**src/rtl/pipeline_hazard_ctrl_pkg.sv**
```systemverilog
// Shared types and constants for the pipeline hazard controller and its helpers.
// Holds the sequencer state encoding and the bundle of stall/flush control bits.
package pipeline_pkg;

    localparam int          REG_ADDR_W      = 5;
    localparam logic [31:0] NOP_INSTRUCTION = 32'h0000_0013;

    typedef enum logic [1:0] {
        RUN      = 2'd0,
        LU_STALL = 2'd1,
        MD_WAIT  = 2'd2
    } ctrl_state_t;

    typedef struct packed {
        logic stall_pc;
        logic stall_if_id;
        logic flush_if_id;
        logic stall_id_ex;
        logic flush_id_ex;
        logic flush_ex_mem;
    } ctrl_out_t;

    localparam ctrl_out_t CTRL_NONE = '{default: 1'b0};

endpackage

```
**src/rtl/pipeline_hazard_ctrl_lu_cmp.sv**
```systemverilog
// Load-use hazard comparator: flags an ID-stage source that matches a load's
// destination in EX. Purely combinational so the forwarding unit can share it.
module hazard_lu_cmp
    import pipeline_pkg::*;
(
    input  logic                  i_ex_mem_read,
    input  logic [REG_ADDR_W-1:0] i_ex_rd,
    input  logic [REG_ADDR_W-1:0] i_id_rs1,
    input  logic [REG_ADDR_W-1:0] i_id_rs2,
    input  logic                  i_id_use_rs1,
    input  logic                  i_id_use_rs2,
    output logic                  o_lu_hit
);

    logic w_rd_nonzero;
    logic w_rs1_match;
    logic w_rs2_match;

    // x0 is hard-wired zero, so a load targeting it never creates a dependency.
    assign w_rd_nonzero = |i_ex_rd;
    assign w_rs1_match  = i_id_use_rs1 && (i_id_rs1 == i_ex_rd);
    assign w_rs2_match  = i_id_use_rs2 && (i_id_rs2 == i_ex_rd);
    assign o_lu_hit     = i_ex_mem_read && w_rd_nonzero && (w_rs1_match || w_rs2_match);

endmodule

```
**src/rtl/pipeline_hazard_ctrl.sv**
```systemverilog
// Central stall/flush sequencer for the 5-stage pipeline: load-use bubbles, branch
// redirects, MUL/DIV waits with timeout, fetch wait states and saturating perf counters.
module pipeline_hazard_ctrl
    import pipeline_pkg::*;
#(
    parameter int LU_STALL_CYCLES = 1,
    parameter int MD_TIMEOUT      = 64,
    parameter int PERF_W          = 32
) (
    input  logic                  clk,
    input  logic                  rst,
    input  logic [REG_ADDR_W-1:0] i_id_rs1,
    input  logic [REG_ADDR_W-1:0] i_id_rs2,
    input  logic                  i_id_use_rs1,
    input  logic                  i_id_use_rs2,
    input  logic                  i_ex_mem_read,
    input  logic [REG_ADDR_W-1:0] i_ex_rd,
    input  logic                  i_ex_branch_taken,
    input  logic                  i_ex_muldiv_start,
    input  logic                  i_muldiv_done,
    input  logic                  i_imem_ready,
    output logic                  o_stall_pc,
    output logic                  o_stall_if_id,
    output logic                  o_flush_if_id,
    output logic                  o_stall_id_ex,
    output logic                  o_flush_id_ex,
    output logic                  o_flush_ex_mem,
    output logic                  o_muldiv_timeout,
    output logic [PERF_W-1:0]     o_perf_stall_cyc,
    output logic [PERF_W-1:0]     o_perf_flush_cnt
);

    localparam int LU_CNT_W = $clog2(LU_STALL_CYCLES + 1);
    localparam int MD_CNT_W = $clog2(MD_TIMEOUT);

    localparam logic [LU_CNT_W-1:0] LU_INIT = LU_CNT_W'(LU_STALL_CYCLES - 1);
    localparam logic [LU_CNT_W-1:0] LU_ONE  = LU_CNT_W'(1);
    localparam logic [MD_CNT_W-1:0] MD_LAST = MD_CNT_W'(MD_TIMEOUT - 1);

    localparam ctrl_out_t CTRL_MD = '{stall_pc: 1'b1, stall_if_id: 1'b1, stall_id_ex: 1'b1,
                                      flush_ex_mem: 1'b1, default: 1'b0};
    localparam ctrl_out_t CTRL_BR = '{flush_if_id: 1'b1, flush_id_ex: 1'b1, default: 1'b0};
    localparam ctrl_out_t CTRL_LU = '{stall_pc: 1'b1, stall_if_id: 1'b1, flush_id_ex: 1'b1,
                                      default: 1'b0};
    localparam ctrl_out_t CTRL_IM = '{stall_pc: 1'b1, flush_if_id: 1'b1, default: 1'b0};

    ctrl_state_t         r_state;
    ctrl_state_t         w_state_nxt;
    logic [LU_CNT_W-1:0] r_lu_cnt;
    logic [LU_CNT_W-1:0] w_lu_cnt_nxt;
    logic [MD_CNT_W-1:0] r_md_cnt;
    logic [MD_CNT_W-1:0] w_md_cnt_nxt;
    logic                r_md_timeout;
    logic [PERF_W-1:0]   r_perf_stall_cyc;
    logic [PERF_W-1:0]   r_perf_flush_cnt;

    ctrl_out_t           w_ctrl;
    logic                w_lu_hit;
    logic                w_md_pending;
    logic                w_md_expire;
    logic                w_md_busy;
    logic                w_timeout_set;
    logic                w_flush_evt;

    hazard_lu_cmp u_lu_cmp (
        .i_ex_mem_read (i_ex_mem_read),
        .i_ex_rd       (i_ex_rd),
        .i_id_rs1      (i_id_rs1),
        .i_id_rs2      (i_id_rs2),
        .i_id_use_rs1  (i_id_use_rs1),
        .i_id_use_rs2  (i_id_use_rs2),
        .o_lu_hit      (w_lu_hit)
    );

    assign w_md_pending = ((r_state == MD_WAIT) || ((r_state == RUN) && i_ex_muldiv_start))
                          && !i_muldiv_done;
    assign w_md_expire  = (r_state == MD_WAIT) && !i_muldiv_done && (r_md_cnt == MD_LAST);
    assign w_md_busy    = w_md_pending && !w_md_expire;

    // NOTE: every variable gets a default before the decision tree, so no path leaves one unassigned and no latch is inferred.
    always_comb begin
        w_ctrl        = CTRL_NONE;
        w_state_nxt   = r_state;
        w_lu_cnt_nxt  = r_lu_cnt;
        w_md_cnt_nxt  = r_md_cnt;
        w_timeout_set = 1'b0;
        w_flush_evt   = 1'b0;

        if (w_md_busy) begin
            w_ctrl = CTRL_MD;
            if (r_state == RUN) begin
                w_state_nxt  = MD_WAIT;
                w_md_cnt_nxt = '0;
            end else begin
                w_md_cnt_nxt = r_md_cnt + MD_CNT_W'(1);
            end
        end else begin
            // Leaving MD_WAIT on done or on timeout; the same cycle may still redirect.
            if (r_state == MD_WAIT) begin
                w_state_nxt = RUN;
            end
            w_timeout_set = w_md_expire;

            if (i_ex_branch_taken) begin
                w_ctrl      = CTRL_BR;
                w_state_nxt = RUN;
                w_flush_evt = 1'b1;
            end else if (r_state == LU_STALL) begin
                w_ctrl       = CTRL_LU;
                w_lu_cnt_nxt = r_lu_cnt - LU_ONE;
                if (r_lu_cnt == LU_ONE) begin
                    w_state_nxt = RUN;
                end
            end else if ((r_state == RUN) && w_lu_hit) begin
                w_ctrl = CTRL_LU;
                if (LU_STALL_CYCLES > 1) begin
                    w_state_nxt  = LU_STALL;
                    w_lu_cnt_nxt = LU_INIT;
                end
            end else if ((r_state == RUN) && !i_imem_ready) begin
                w_ctrl = CTRL_IM;
            end
        end
    end

    // NOTE: state and counters use non-blocking assignments so every register samples pre-edge values.
    always_ff @(posedge clk or posedge rst) begin
        if (rst) begin
            r_state          <= RUN;
            r_lu_cnt         <= '0;
            r_md_cnt         <= '0;
            r_md_timeout     <= 1'b0;
            r_perf_stall_cyc <= '0;
            r_perf_flush_cnt <= '0;
        end else begin
            r_state  <= w_state_nxt;
            r_lu_cnt <= w_lu_cnt_nxt;
            r_md_cnt <= w_md_cnt_nxt;
            if (w_timeout_set) begin
                r_md_timeout <= 1'b1;
            end
            if (w_ctrl.stall_pc && (r_perf_stall_cyc != '1)) begin
                r_perf_stall_cyc <= r_perf_stall_cyc + PERF_W'(1);
            end
            if (w_flush_evt && (r_perf_flush_cnt != '1)) begin
                r_perf_flush_cnt <= r_perf_flush_cnt + PERF_W'(1);
            end
        end
    end

    // NOTE: control outputs are masked by rst so they read 0 for the whole reset pulse, not only after the edge.
    assign o_stall_pc       = w_ctrl.stall_pc     && !rst;
    assign o_stall_if_id    = w_ctrl.stall_if_id  && !rst;
    assign o_flush_if_id    = w_ctrl.flush_if_id  && !rst;
    assign o_stall_id_ex    = w_ctrl.stall_id_ex  && !rst;
    assign o_flush_id_ex    = w_ctrl.flush_id_ex  && !rst;
    assign o_flush_ex_mem   = w_ctrl.flush_ex_mem && !rst;
    assign o_muldiv_timeout = r_md_timeout;
    assign o_perf_stall_cyc = r_perf_stall_cyc;
    assign o_perf_flush_cnt = r_perf_flush_cnt;

endmodule

```
**config.mk**
```make
export PLATFORM = ihp-sg13g2
export DESIGN_NAME = pipeline_hazard_ctrl
export DESIGN_NICKNAME = d
export VERILOG_FILES = /design/src/rtl/pipeline_hazard_ctrl_pkg.sv /design/src/rtl/pipeline_hazard_ctrl_lu_cmp.sv /design/src/rtl/pipeline_hazard_ctrl.sv
export SDC_FILE = /design/constraint.sdc
export NUM_CORES = 1
export LEC_CHECK = 0
export BUFFER_PORTS_ARGS = -buffer_cell sg13g2_buf_2
export CAP_MARGIN = 5
export CORE_MARGIN = 20
export CORE_UTILIZATION = 25
export DETAILED_ROUTE_END_ITERATION = 7
export RECOVER_POWER = 50
export SYNTH_ARGS = -nofsm -noshare
export SYNTH_HDL_FRONTEND = slang
export SYNTH_HIERARCHICAL = 1
export SYNTH_SLANG_ARGS = --single-unit
```
**constraint.sdc**
```tcl
create_clock -name clk -period 3 [get_ports clk]
set_input_delay 0.6 -clock clk [delete_from_list [all_inputs] [get_ports clk]]
set_output_delay 0.6 -clock clk [all_outputs]
set_load 0.01 [all_outputs]
```
==> key figures, run 1 <==
Run status
  • Status: complete, but fails checks
  • Failing checks: fanout limit

Cells and area
  • Synth-to-Final Area Change: 22.9%
  • N_diodes: 0
  • Share of cells above drive strength 1: a little under an eighth
  • Finished Cell Area: 8590 um^2
  • Nets@finish: 536
  • Non-Filler Instances: 516
  • Layout fillers: around 1800

Yosys
  • Syn nets: 410
  • Yosys reg bits: 74
  • Synthesized area: between 6000 and 7000 um^2
  • Cells taking the most area after synthesis: dfrbpq_1, xor2_1, xnor2_1, nor4_1, nand3_1
  • Top-area cell type share of the netlist area: about half
  • Area leader, netlist: dfrbpq_1
  • Synth cell types: 31
  • Seq/Total Area, Yosys: between 50% and 60%
  • Syn Inst Count: slightly below 400
  • Avg Synthesized Cell Area: 18.1 um^2
  • Synth warn: 4

Worst setup path
  • CP startpoint kind: primary input
  • WP data arrival: 1690 ps
  • Worst Path Required: approximately 2400 ps
  • Max incr delay on CP: approximately 150 ps
  • Setup CP Type: in2out
  • Cell mode on critical path: nor2_1
  • CP Capture Type: primary output
  • Worst path bufs/invs: 2
  • Critical Path, Cell by Cell: buf_2 -> xor2_1 -> nor4_2 -> nand3_1 -> a21oi_1 -> nor2_1 -> a21oi_1 -> nor2_1 -> nor2_1 -> buf_2
  • Crit-path max FO: 5
  • Worst path top cell family by delay: simple AND/OR/NAND/NOR gates
  • Critical-path top delay cell: nor4_2

STA
  • Final Cycle Share: about 76%
  • Achievable frequency: approximately 440 MHz
  • Worst slew pin tran: 354 ps
  • Final Skew: 27.9 ps
  • Setup ws final: 707 ps
  • Final-report hold violation count: 0
  • Setup-failing EPs final: 0
  • Pins Over Slew Limit: 0
  • RSZ-0062 raised after global routing: no
  • Slew margin rel.: 85.9%
  • Post-layout min period: ~2300 ps
  • TNS Setup: 0 ps
  • Max-fanout violation count: 1

CTS
  • # hold bufs at CTS: 0
  • Postcts setup bufs: 0
  • Root Buffer: buf_8
  • Post-cts resize count: 0
  • CTS tree: done
  • Reg clk slew, reported paths: 30 ps
  • CTS H-Tree Depth: 4
  • CTS Sinks: between 70 and 80
  • Maximum buffer depth of the clock tree: 2
  • Clock Latency Late Sink: between 300 and 400 ps
  • Number of CTS-inserted buffers: 17

Route
  • Via count: roughly 3300
  • Metal4 wire len: 113 um
  • Antenna-violating nets left: 0
  • Total wire length: between 10000 and 15000 um
  • DR vias/cell: ~6.4
  • 1st-iter DRT viols: 111
  • DRT Metal2 WL: slightly below 8000 um
  • Drt wl/cell: about 28 um
  • Remaining routing DRC violations: 0
  • 1st-pass router iterations: 4
  • Metal3 routed WL: between 6000 and 7000 um

Die
  • CORE AREA: roughly 27000 um^2
  • Floorplan row count: between 40 and 50
  • Die ar.: 42900 um^2
  • Starting Density: 25.7%
  • Die Ht: about 210 um
  • Die width: roughly 210 um
  • Tap cells: 0
  • # IOs: 95

Pwr
  • Total power: between 3 and 4 mW
  • P per Cell Area: approximately 360 nW/um^2
  • Static Leakage: roughly 1200 nW
  • Maximum vdd ir drop: between 0.004 and 0.005 V

Global route
  • First-pass GRT wire length: 22500 um
  • Total global-route track usage: under 10%
  • Initial antenna violation count: 0
  • Remaining Overflow, GRT: 0
  • Vias in the first global route: between 3000 and 4000
  • Pin count of the biggest net entering global routing: 17

Placement
  • Setup WS pre-CTS: around 710 ps
  • RePlAce Congestion: 0.525
  • Port bufs: 94
  • DP Cell Count: between 400 and 500
  • Hpwl dp: 11500 um
  • Placed inst area: 7910 um^2

Worst hold path
  • Min-delay worst type: reg2reg

Run
  • Max cap viols: 0
[power breakdown]
part / internal, mW / switching (mW) / total [mW]
Sequential: 1.52 / 0.105 / 1.62
Combinational: 0.141 / 0.175 / 0.317
Clock: 0.804 / 0.339 / 1.14
[area by class of cell]
| cell class | count | area (um^2) | share of cell area, % |
|---|---|---|---|
| sequential | 74 | 3630 | 42.2 |
| timing repair buffer | 121 | 947 | 11.0 |
| multi-input combinational | 276 | 3120 | 36.3 |
| clock buffer | 17 | 749 | 8.72 |
| inverter | 22 | 120 | 1.39 |
| clock inverter | 6 | 32.7 | 0.380 |
[path summary, 6_finish.rpt]
check	from	endpoint	slack [ps]	cells past startpoint
max	i_ex_rd[1]	o_stall_pc	710	10
min reg2reg	r_lu_cnt	r_state[0]	270	1
min in group asynchronous	rst	o_perf_stall_cyc[0]	720	2
max in group asynchronous	rst	o_perf_flush_cnt[1]	1280	6
max reg2reg	r_state[1]	o_perf_flush_cnt[4]	1070	9
min	r_lu_cnt	r_state[0]	270	1
[kinds of logic after synthesis]
group	count (synthesis)	share of synthesized area (%)
XOR/XNOR	64	13.3
AO/OA/AOI/OAI	33	4.64
AND/OR/NAND/NOR	173	25.1
multiplexers	6	1.56
buffers and inverters	36	3.53
flip-flops	74	51.9
[placed cells by master, fill, tap and decap left out]
| cell type | Yosys | layout |
|---|---|---|
| nor2b_1 | 1 | 1 |
| and2_1 | 3 | 3 |
| buf_8 | 1 | 1 |
| nor3_1 | 15 | 15 |
| nand3_1 | 27 | 27 |
| xor2_1 | 38 | 38 |
| xnor2_1 | 26 | 26 |
| buf_1 | 11 | 83 |
| nor4_2 | 4 | 4 |
| dfrbpq_1 | 74 | 74 |
| and3_1 | 5 | 5 |
| nand4_1 | 18 | 18 |
| nor4_1 | 31 | 31 |
| buf_16 | 0 | 16 |
| nor2_1 | 16 | 16 |
| and4_1 | 10 | 10 |
| nand3b_1 | 2 | 2 |
| buf_2 | 1 | 38 |
| nand2_1 | 23 | 23 |
| a22oi_1 | 3 | 3 |
| nor3_2 | 1 | 1 |
| a21o_1 | 4 | 4 |
| a221oi_1 | 1 | 1 |
| or3_1 | 4 | 4 |
| nand2b_1 | 5 | 5 |
| or4_1 | 3 | 3 |
| inv_1 | 22 | 28 |
| mux2_1 | 6 | 6 |
| o21ai_1 | 13 | 13 |
| a21oi_1 | 12 | 12 |
| or2_1 | 5 | 5 |
[synth_stat cells]
cell	number
nand4_1	18
xor2_1	38
inv_1	22
and2_1	3
nand3_1	27
nor4_2	4
buf_1	11
mux2_1	6
nand2_1	23
a21o_1	4
a221oi_1	1
nand2b_1	5
dfrbpq_1	74
nor2_1	16
nor3_1	15
nor4_1	31
and3_1	5
nor3_2	1
nor2b_1	1
xnor2_1	26
a22oi_1	3
a21oi_1	12
and4_1	10
nand3b_1	2
buf_8	1
or3_1	4
or2_1	5
o21ai_1	13
buf_2	1
buf_4	1
or4_1	3
[worst reg2reg max path: stages (launching register included)]
cell	delay, ps
dfrbpq_1	260
buf_1	190
inv_1	160
a221oi_1	230
buf_1	220
nand2b_1	140
buf_1	180
buf_1	200
nor4_1	100
xor2_1	100
[flip-flops by register name (all words and copies together), names as in the netlist]
| name | cells |
|---|---|
| o_muldiv_timeout | 1 |
| o_perf_flush_cnt | 32 |
| o_perf_stall_cyc | 32 |
| r_lu_cnt | 1 |
| r_md_cnt | 6 |
| r_state | 2 |
[routing by layer]
layer / share of wire, % / vias up / global-route usage (%)
Metal3: 46 / 41 / 7.74
Metal2: 53 / 1550 / 11.1
Metal4: 0.77 / 0 / 0
Metal5: 0 / - / 0
Metal1: - / 1689 / -
[metrics by stage]
step	util [%]	hold WS [ps]
after floorplan	-	257
after global placement	29.2	268
after detailed placement	29.2	271
after CTS	32.0	275
after global routing	31.6	246
final	31.6	274
Note: power is estimated with default switching activity, not from simulation.
==> run 2: changes to the inputs <==
- clock period: 3 -> 2.33 ns (I/O delays scaled with it)
==> key figures, run 2 (same netlist as run 1, synthesis figures left out) <==
CTS
  • Postcts setup bufs: 0 (unchanged)
  • Post-cts resize count: 0 (unchanged)
  • Reg clk slew, reported paths: 30 ps (about the same)
  • CTS Sinks: 74 (unchanged)
  • # hold bufs at CTS: 0 (unchanged)
  • CTS H-Tree Depth: 4 (unchanged)
  • Number of CTS-inserted buffers: 17 (unchanged)
  • Clock Latency Late Sink: 300 ps (about the same)
  • Root Buffer: buf_8
  • CTS tree: done
  • Maximum buffer depth of the clock tree: 2 (unchanged)

Worst setup path
  • CP startpoint kind: primary input
  • Setup CP Type: in2out
  • Worst Path Required: 1860 ps (-540 ps)
  • Crit-path max FO: 6 (+1)
  • Cell mode on critical path: nor2_1
  • Worst path bufs/invs: 2 (unchanged)
  • Critical-path top delay cell: nor2_1
  • Max incr delay on CP: 240 ps (+90 ps)
  • Worst r2r src: o_perf_stall_cyc[1]
  • CP Capture Type: primary output
  • WP data arrival: 1630 ps (-60 ps)
  • Critical Path, Cell by Cell: buf_2 -> or4_1 -> o21ai_1 -> a21oi_1 -> nor2_1 -> a21oi_1 -> nor2_1 -> nor2_1 -> buf_2
  • Worst path top cell family by delay: simple AND/OR/NAND/NOR gates
  • Worst Setup SP: i_ex_rd[2]

Route
  • Drt wl/cell: 28.0 um (-1.3%)
  • Metal4 wire len: 181 um (+60%)
  • Metal3 routed WL: 6640 um (-2.1%)
  • Remaining routing DRC violations: 0 (unchanged)
  • 1st-iter DRT viols: 143 (+29%)
  • Total wire length: 14600 um (-0.31%)
  • Antenna-violating nets left: 0 (unchanged)
  • Top sig layer: Metal4
  • Via count: 3292 (+0.37%)
  • DR vias/cell: 6.32 (-0.60%)
  • 1st-pass router iterations: 5 (+1)
  • DRT Metal2 WL: 7780 um (+0.39%)

Cells and area
  • Synth-to-Final Area Change: 23.8%
  • Nets@finish: 541 (+0.93%)
  • Share of cells above drive strength 1: 13.6% (+2.0 points)
  • Register area: 3630 um^2 (unchanged)
  • Layout fillers: 1780 (-0.17%)
  • Most frequent cells in the layout: buf_1, dfrbpq_1, buf_2
  • Final core utilization: 31.9% (+0.23 points)
  • Multi-input gate area: 3120 um^2 (unchanged)
  • N_diodes: 0 (unchanged)
  • Commonest non-fill, non-tap cell in the layout: buf_1

Global route
  • First-pass GRT wire length: 22500 um (+0.29%)
  • Pin count of the biggest net entering global routing: 17 (unchanged)
  • Total global-route track usage: 4.64% (+0.014 points)
  • Initial antenna violation count: 0 (unchanged)
  • Remaining Overflow, GRT: 0 (unchanged)
  • Vias in the first global route: 3455 (+2.4%)

Worst hold path
  • Hold path startpoint: r_lu_cnt
  • Min-delay worst type: reg2reg

STA
  • Setup-failing EPs final: 0 (unchanged)
  • Final Cycle Share: between 90% and 100%
  • Max-fanout violation count: 1 (unchanged)
  • RSZ-0062 raised after global routing: no
  • TNS Setup: 0 ps (unchanged)
  • Final-report hold violation count: 0 (unchanged)
  • Pins Over Slew Limit: 0 (unchanged)
  • Achievable frequency: roughly 480 MHz
  • Final Skew: 23.9 ps (-4.01 ps)
  • Post-layout min period: between 2000 and 2500 ps
  • Slew margin rel.: 84.6% (-1.3 points)
  • Worst slew pin tran: 386 ps (+32.1 ps)

Die
  • Starting Density: 25.7% (unchanged)
  • Die ar.: 42900 um^2 (unchanged)
  • Die Ht: 207 um (unchanged)
  • # IOs: 95 (unchanged)
  • Tap cells: 0 (unchanged)
  • Floorplan row count: 43 (unchanged)
  • Die width: 207 um (unchanged)
  • CORE AREA: 27200 um^2 (unchanged)

Run
  • Max cap viols: 0 (unchanged)

Pwr
  • Total power: 3.97 mW (+29%)
  • P per Cell Area: 459 nW/um^2 (+28%)
  • Maximum vdd ir drop: 0.00602 V (+32%)
  • Static Leakage: 1200 nW (-0.30%)

Placement
  • Port bufs: 94 (unchanged)
  • Hpwl dp: 11600 um (+0.33%)
  • RePlAce Congestion: 0.525 (about the same)

Run status
  • Status: complete, but fails checks
  • Failing checks: fanout limit
[run 2: per-stage QoR]
step	setup slack [ps]	std cells	hold WS, ps	instance area, um^2
after global routing	111	521	238	8650
after global placement	276	497	269	7950
after detailed placement	214	497	271	7950
after CTS	208	520	283	8730
after floorplan	444	386	257	6990
final	231	521	278	8650
[run 2: layout make-up]
class	instances	area share [%]
sequential	74	41.9
multi-input combinational	276	36.0
timing repair buffer	126	11.7
clock buffer	17	8.66
inverter	22	1.38
clock inverter	6	0.377
[run 2: per-layer routing]
layer / global-route usage (%) / up-vias
Metal5: 0 / -
Metal4: 0 / 0
Metal3: 7.69 / 52
Metal2: 11.3 / 1537
Metal1: - / 1703
[run 2: where the power goes]
group,internal (mW),total [mW],switching [mW]
Clock,1.03,1.47,0.430
Sequential,1.95,2.09,0.134
Combinational,0.190,0.422,0.232
Total,3.18,3.97,0.797
[run 2: worst paths after layout]
check,depth (start not counted),end,slack [ps]
worst max-delay path,9,o_stall_pc,230
worst min-delay path,1,r_lu_cnt,280
worst max register to register,7,o_perf_stall_cyc[8],600
worst min register to register,1,r_lu_cnt,280
max in group asynchronous,5,o_perf_stall_cyc[27],1040
min in group asynchronous,2,r_md_cnt[1],580
==> run 3: changes to the inputs <==
- CAP_MARGIN: 5 -> default
- REMOVE_ABC_BUFFERS: default -> 1
- TNS_END_PERCENT: default -> 20
==> key figures, run 3 (same netlist as run 1, synthesis figures left out) <==
CTS
  • CTS H-Tree Depth: 4 (unchanged)
  • Reg clk slew, reported paths: 30 ps (about the same)
  • CTS tree: done
  • # hold bufs at CTS: 0 (unchanged)
  • Number of CTS-inserted buffers: 17 (unchanged)
  • Clock Latency Late Sink: 300 ps (about the same)
  • Maximum buffer depth of the clock tree: 2 (unchanged)
  • Post-cts resize count: 0 (unchanged)
  • Postcts setup bufs: 0 (unchanged)
  • CTS Sinks: 74 (unchanged)
  • Root Buffer: buf_8

STA
  • Worst slew pin tran: 379 ps (-7.19 ps)
  • Slew margin rel.: 84.9% (+0.29 points)
  • Final Skew: 10.8 ps (-13.2 ps)
  • Pins Over Slew Limit: 0 (unchanged)
  • Achievable frequency: 518 MHz (+8.8%)
  • TNS Setup: 0 ps (unchanged)
  • Final-report hold violation count: 0 (unchanged)
  • Final Cycle Share: 82.8% (-7.3 points)
  • Fin Hold WS: 279 ps (+0.718 ps)
  • RSZ-0062 raised after global routing: no
  • Post-layout min period: 1930 ps (-169 ps)
  • Max-fanout violation count: 1 (unchanged)
  • Setup ws final: 400 ps (+169 ps)
  • Setup-failing EPs final: 0 (unchanged)

Die
  • Die Ht: 207 um (unchanged)
  • Die width: 207 um (unchanged)
  • CORE AREA: 27200 um^2 (unchanged)
  • Die ar.: 42900 um^2 (unchanged)
  • # IOs: 95 (unchanged)
  • Starting Density: 25.7% (unchanged)
  • Tap cells: 0 (unchanged)
  • Floorplan row count: 43 (unchanged)

Route
  • Remaining routing DRC violations: 0 (unchanged)
  • Metal3 routed WL: 6190 um (-6.8%)
  • Antenna-violating nets left: 0 (unchanged)
  • DR vias/cell: 6.28 (-0.58%)
  • 1st-pass router iterations: 4 (-1)
  • Via count: 3254 (-1.2%)
  • DRT Metal2 WL: 8330 um (+7.0%)
  • Total wire length: 14700 um (+0.90%)
  • Drt wl/cell: 28.5 um (+1.5%)
  • 1st-iter DRT viols: 152 (+6.3%)
  • Metal4 wire len: 219 um (+21%)

Worst setup path
  • Critical Path, Cell by Cell: buf_2 -> xor2_1 -> nor4_2 -> nand3_1 -> a21oi_1 -> nor2_1 -> a21oi_1 -> nor2_1 -> nor2_1 -> buf_2
  • Reg2reg setup slack: 680 ps (+80 ps)
  • WP data arrival: 1460 ps (-170 ps)
  • Worst path bufs/invs: 2 (unchanged)
  • Critical-path top delay cell: nor4_2
  • Crit-path max FO: 4 (-2)
  • CP startpoint kind: primary input
  • Setup CP Type: in2out
  • CP Capture Type: primary output
  • Worst Path Required: 1860 ps (about the same)
  • Worst path top cell family by delay: simple AND/OR/NAND/NOR gates
  • Cell mode on critical path: nor2_1
  • Max incr delay on CP: 150 ps (-90 ps)

Global route
  • Remaining Overflow, GRT: 0 (unchanged)
  • Initial antenna violation count: 0 (unchanged)
  • First-pass GRT wire length: 22900 um (+1.7%)
  • Pin count of the biggest net entering global routing: 17 (unchanged)
  • Total global-route track usage: 4.77% (+0.13 points)
  • Vias in the first global route: 3323 (-3.8%)

Cells and area
  • Synth-to-Final Area Change: 23.2%
  • Commonest non-fill, non-tap cell in the layout: buf_1
  • Most frequent cells in the layout: buf_1, dfrbpq_1, buf_2
  • Share of cells above drive strength 1: 12.0% (-1.7 points)
  • Layout fillers: 1787 (+0.39%)
  • Non-Filler Instances: 518 (-0.58%)
  • Multi-input gate area: 3120 um^2 (unchanged)
  • N_diodes: 0 (unchanged)
  • Register area: 3630 um^2 (unchanged)
  • Nets@finish: 538 (-0.55%)

Run
  • Max cap viols: 0 (unchanged)

Run status
  • Failing checks: fanout limit
  • Status: complete, but fails checks

Placement
  • Setup WS pre-CTS: 253 ps (+38.8 ps)
  • Hpwl dp: 11600 um (+0.80%)
  • Port bufs: 94 (unchanged)
  • DP Cell Count: 495 (-0.40%)
  • RePlAce Congestion: 0.518 (-1.3%)

Worst hold path
  • Min-delay worst type: reg2reg

Pwr
  • Static Leakage: 1200 nW (+0.13%)
  • Maximum vdd ir drop: 0.00877 V (+46%)
  • Total power: 3.97 mW (about the same)
  • P per Cell Area: 461 nW/um^2 (+0.48%)
run 3: cell count changes in the layout (fill, tap and decap cells not counted):
cell	previous run	this run
buf_2	48	40
buf_1	77	83
buf_4	1	0
run 3: layout make-up:
type | count | area share, %
Inverter | 22 | 1.39
Sequential cell | 74 | 42.1
Clock inverter | 6 | 0.379
Timing Repair Buffer | 123 | 11.2
Clock buffer | 17 | 8.70
Multi-Input combinational cell | 276 | 36.2
run 3: power breakdown:
part           switching, mW  internal, mW
Combinational          0.223         0.184
Clock                  0.439          1.03
Sequential             0.140          1.95
Total                  0.802          3.17
run 3: stage by stage:
| step | instance area [um^2] | utilization, % |
|---|---|---|
| final | 8610 | 31.7 |
| after global routing | 8610 | 31.7 |
| after CTS | 8710 | 32.1 |
| after detailed placement | 7930 | 29.2 |
| after global placement | 7930 | 29.2 |
| after floorplan | 6860 | - |
run 3: routing by layer:
metal | global-route usage (%) | share of wire [%]
Metal4 | 0 | 1.5
Metal3 | 7.12 | 42
Metal5 | 0 | 0
Metal2 | 12.6 | 56
run 3: worst paths after layout:
check,to,cells after the start,start
min in group asynchronous,r_md_cnt[4],2,rst
max in group asynchronous,o_perf_stall_cyc[2],5,rst
max,o_stall_pc,10,i_ex_rd[3]
min,r_lu_cnt,1,r_lu_cnt
min reg2reg,r_lu_cnt,1,r_lu_cnt
max reg2reg,o_perf_stall_cyc[18],7,o_perf_stall_cyc[0]
run 3: worst reg2reg max path, stage delays in order (launching register included):
cell	delay [ps]
dfrbpq_1	240
nand4_1	230
or4_1	290
buf_1	160
or2_1	160
buf_1	130
nor4_1	190
xor2_1	140
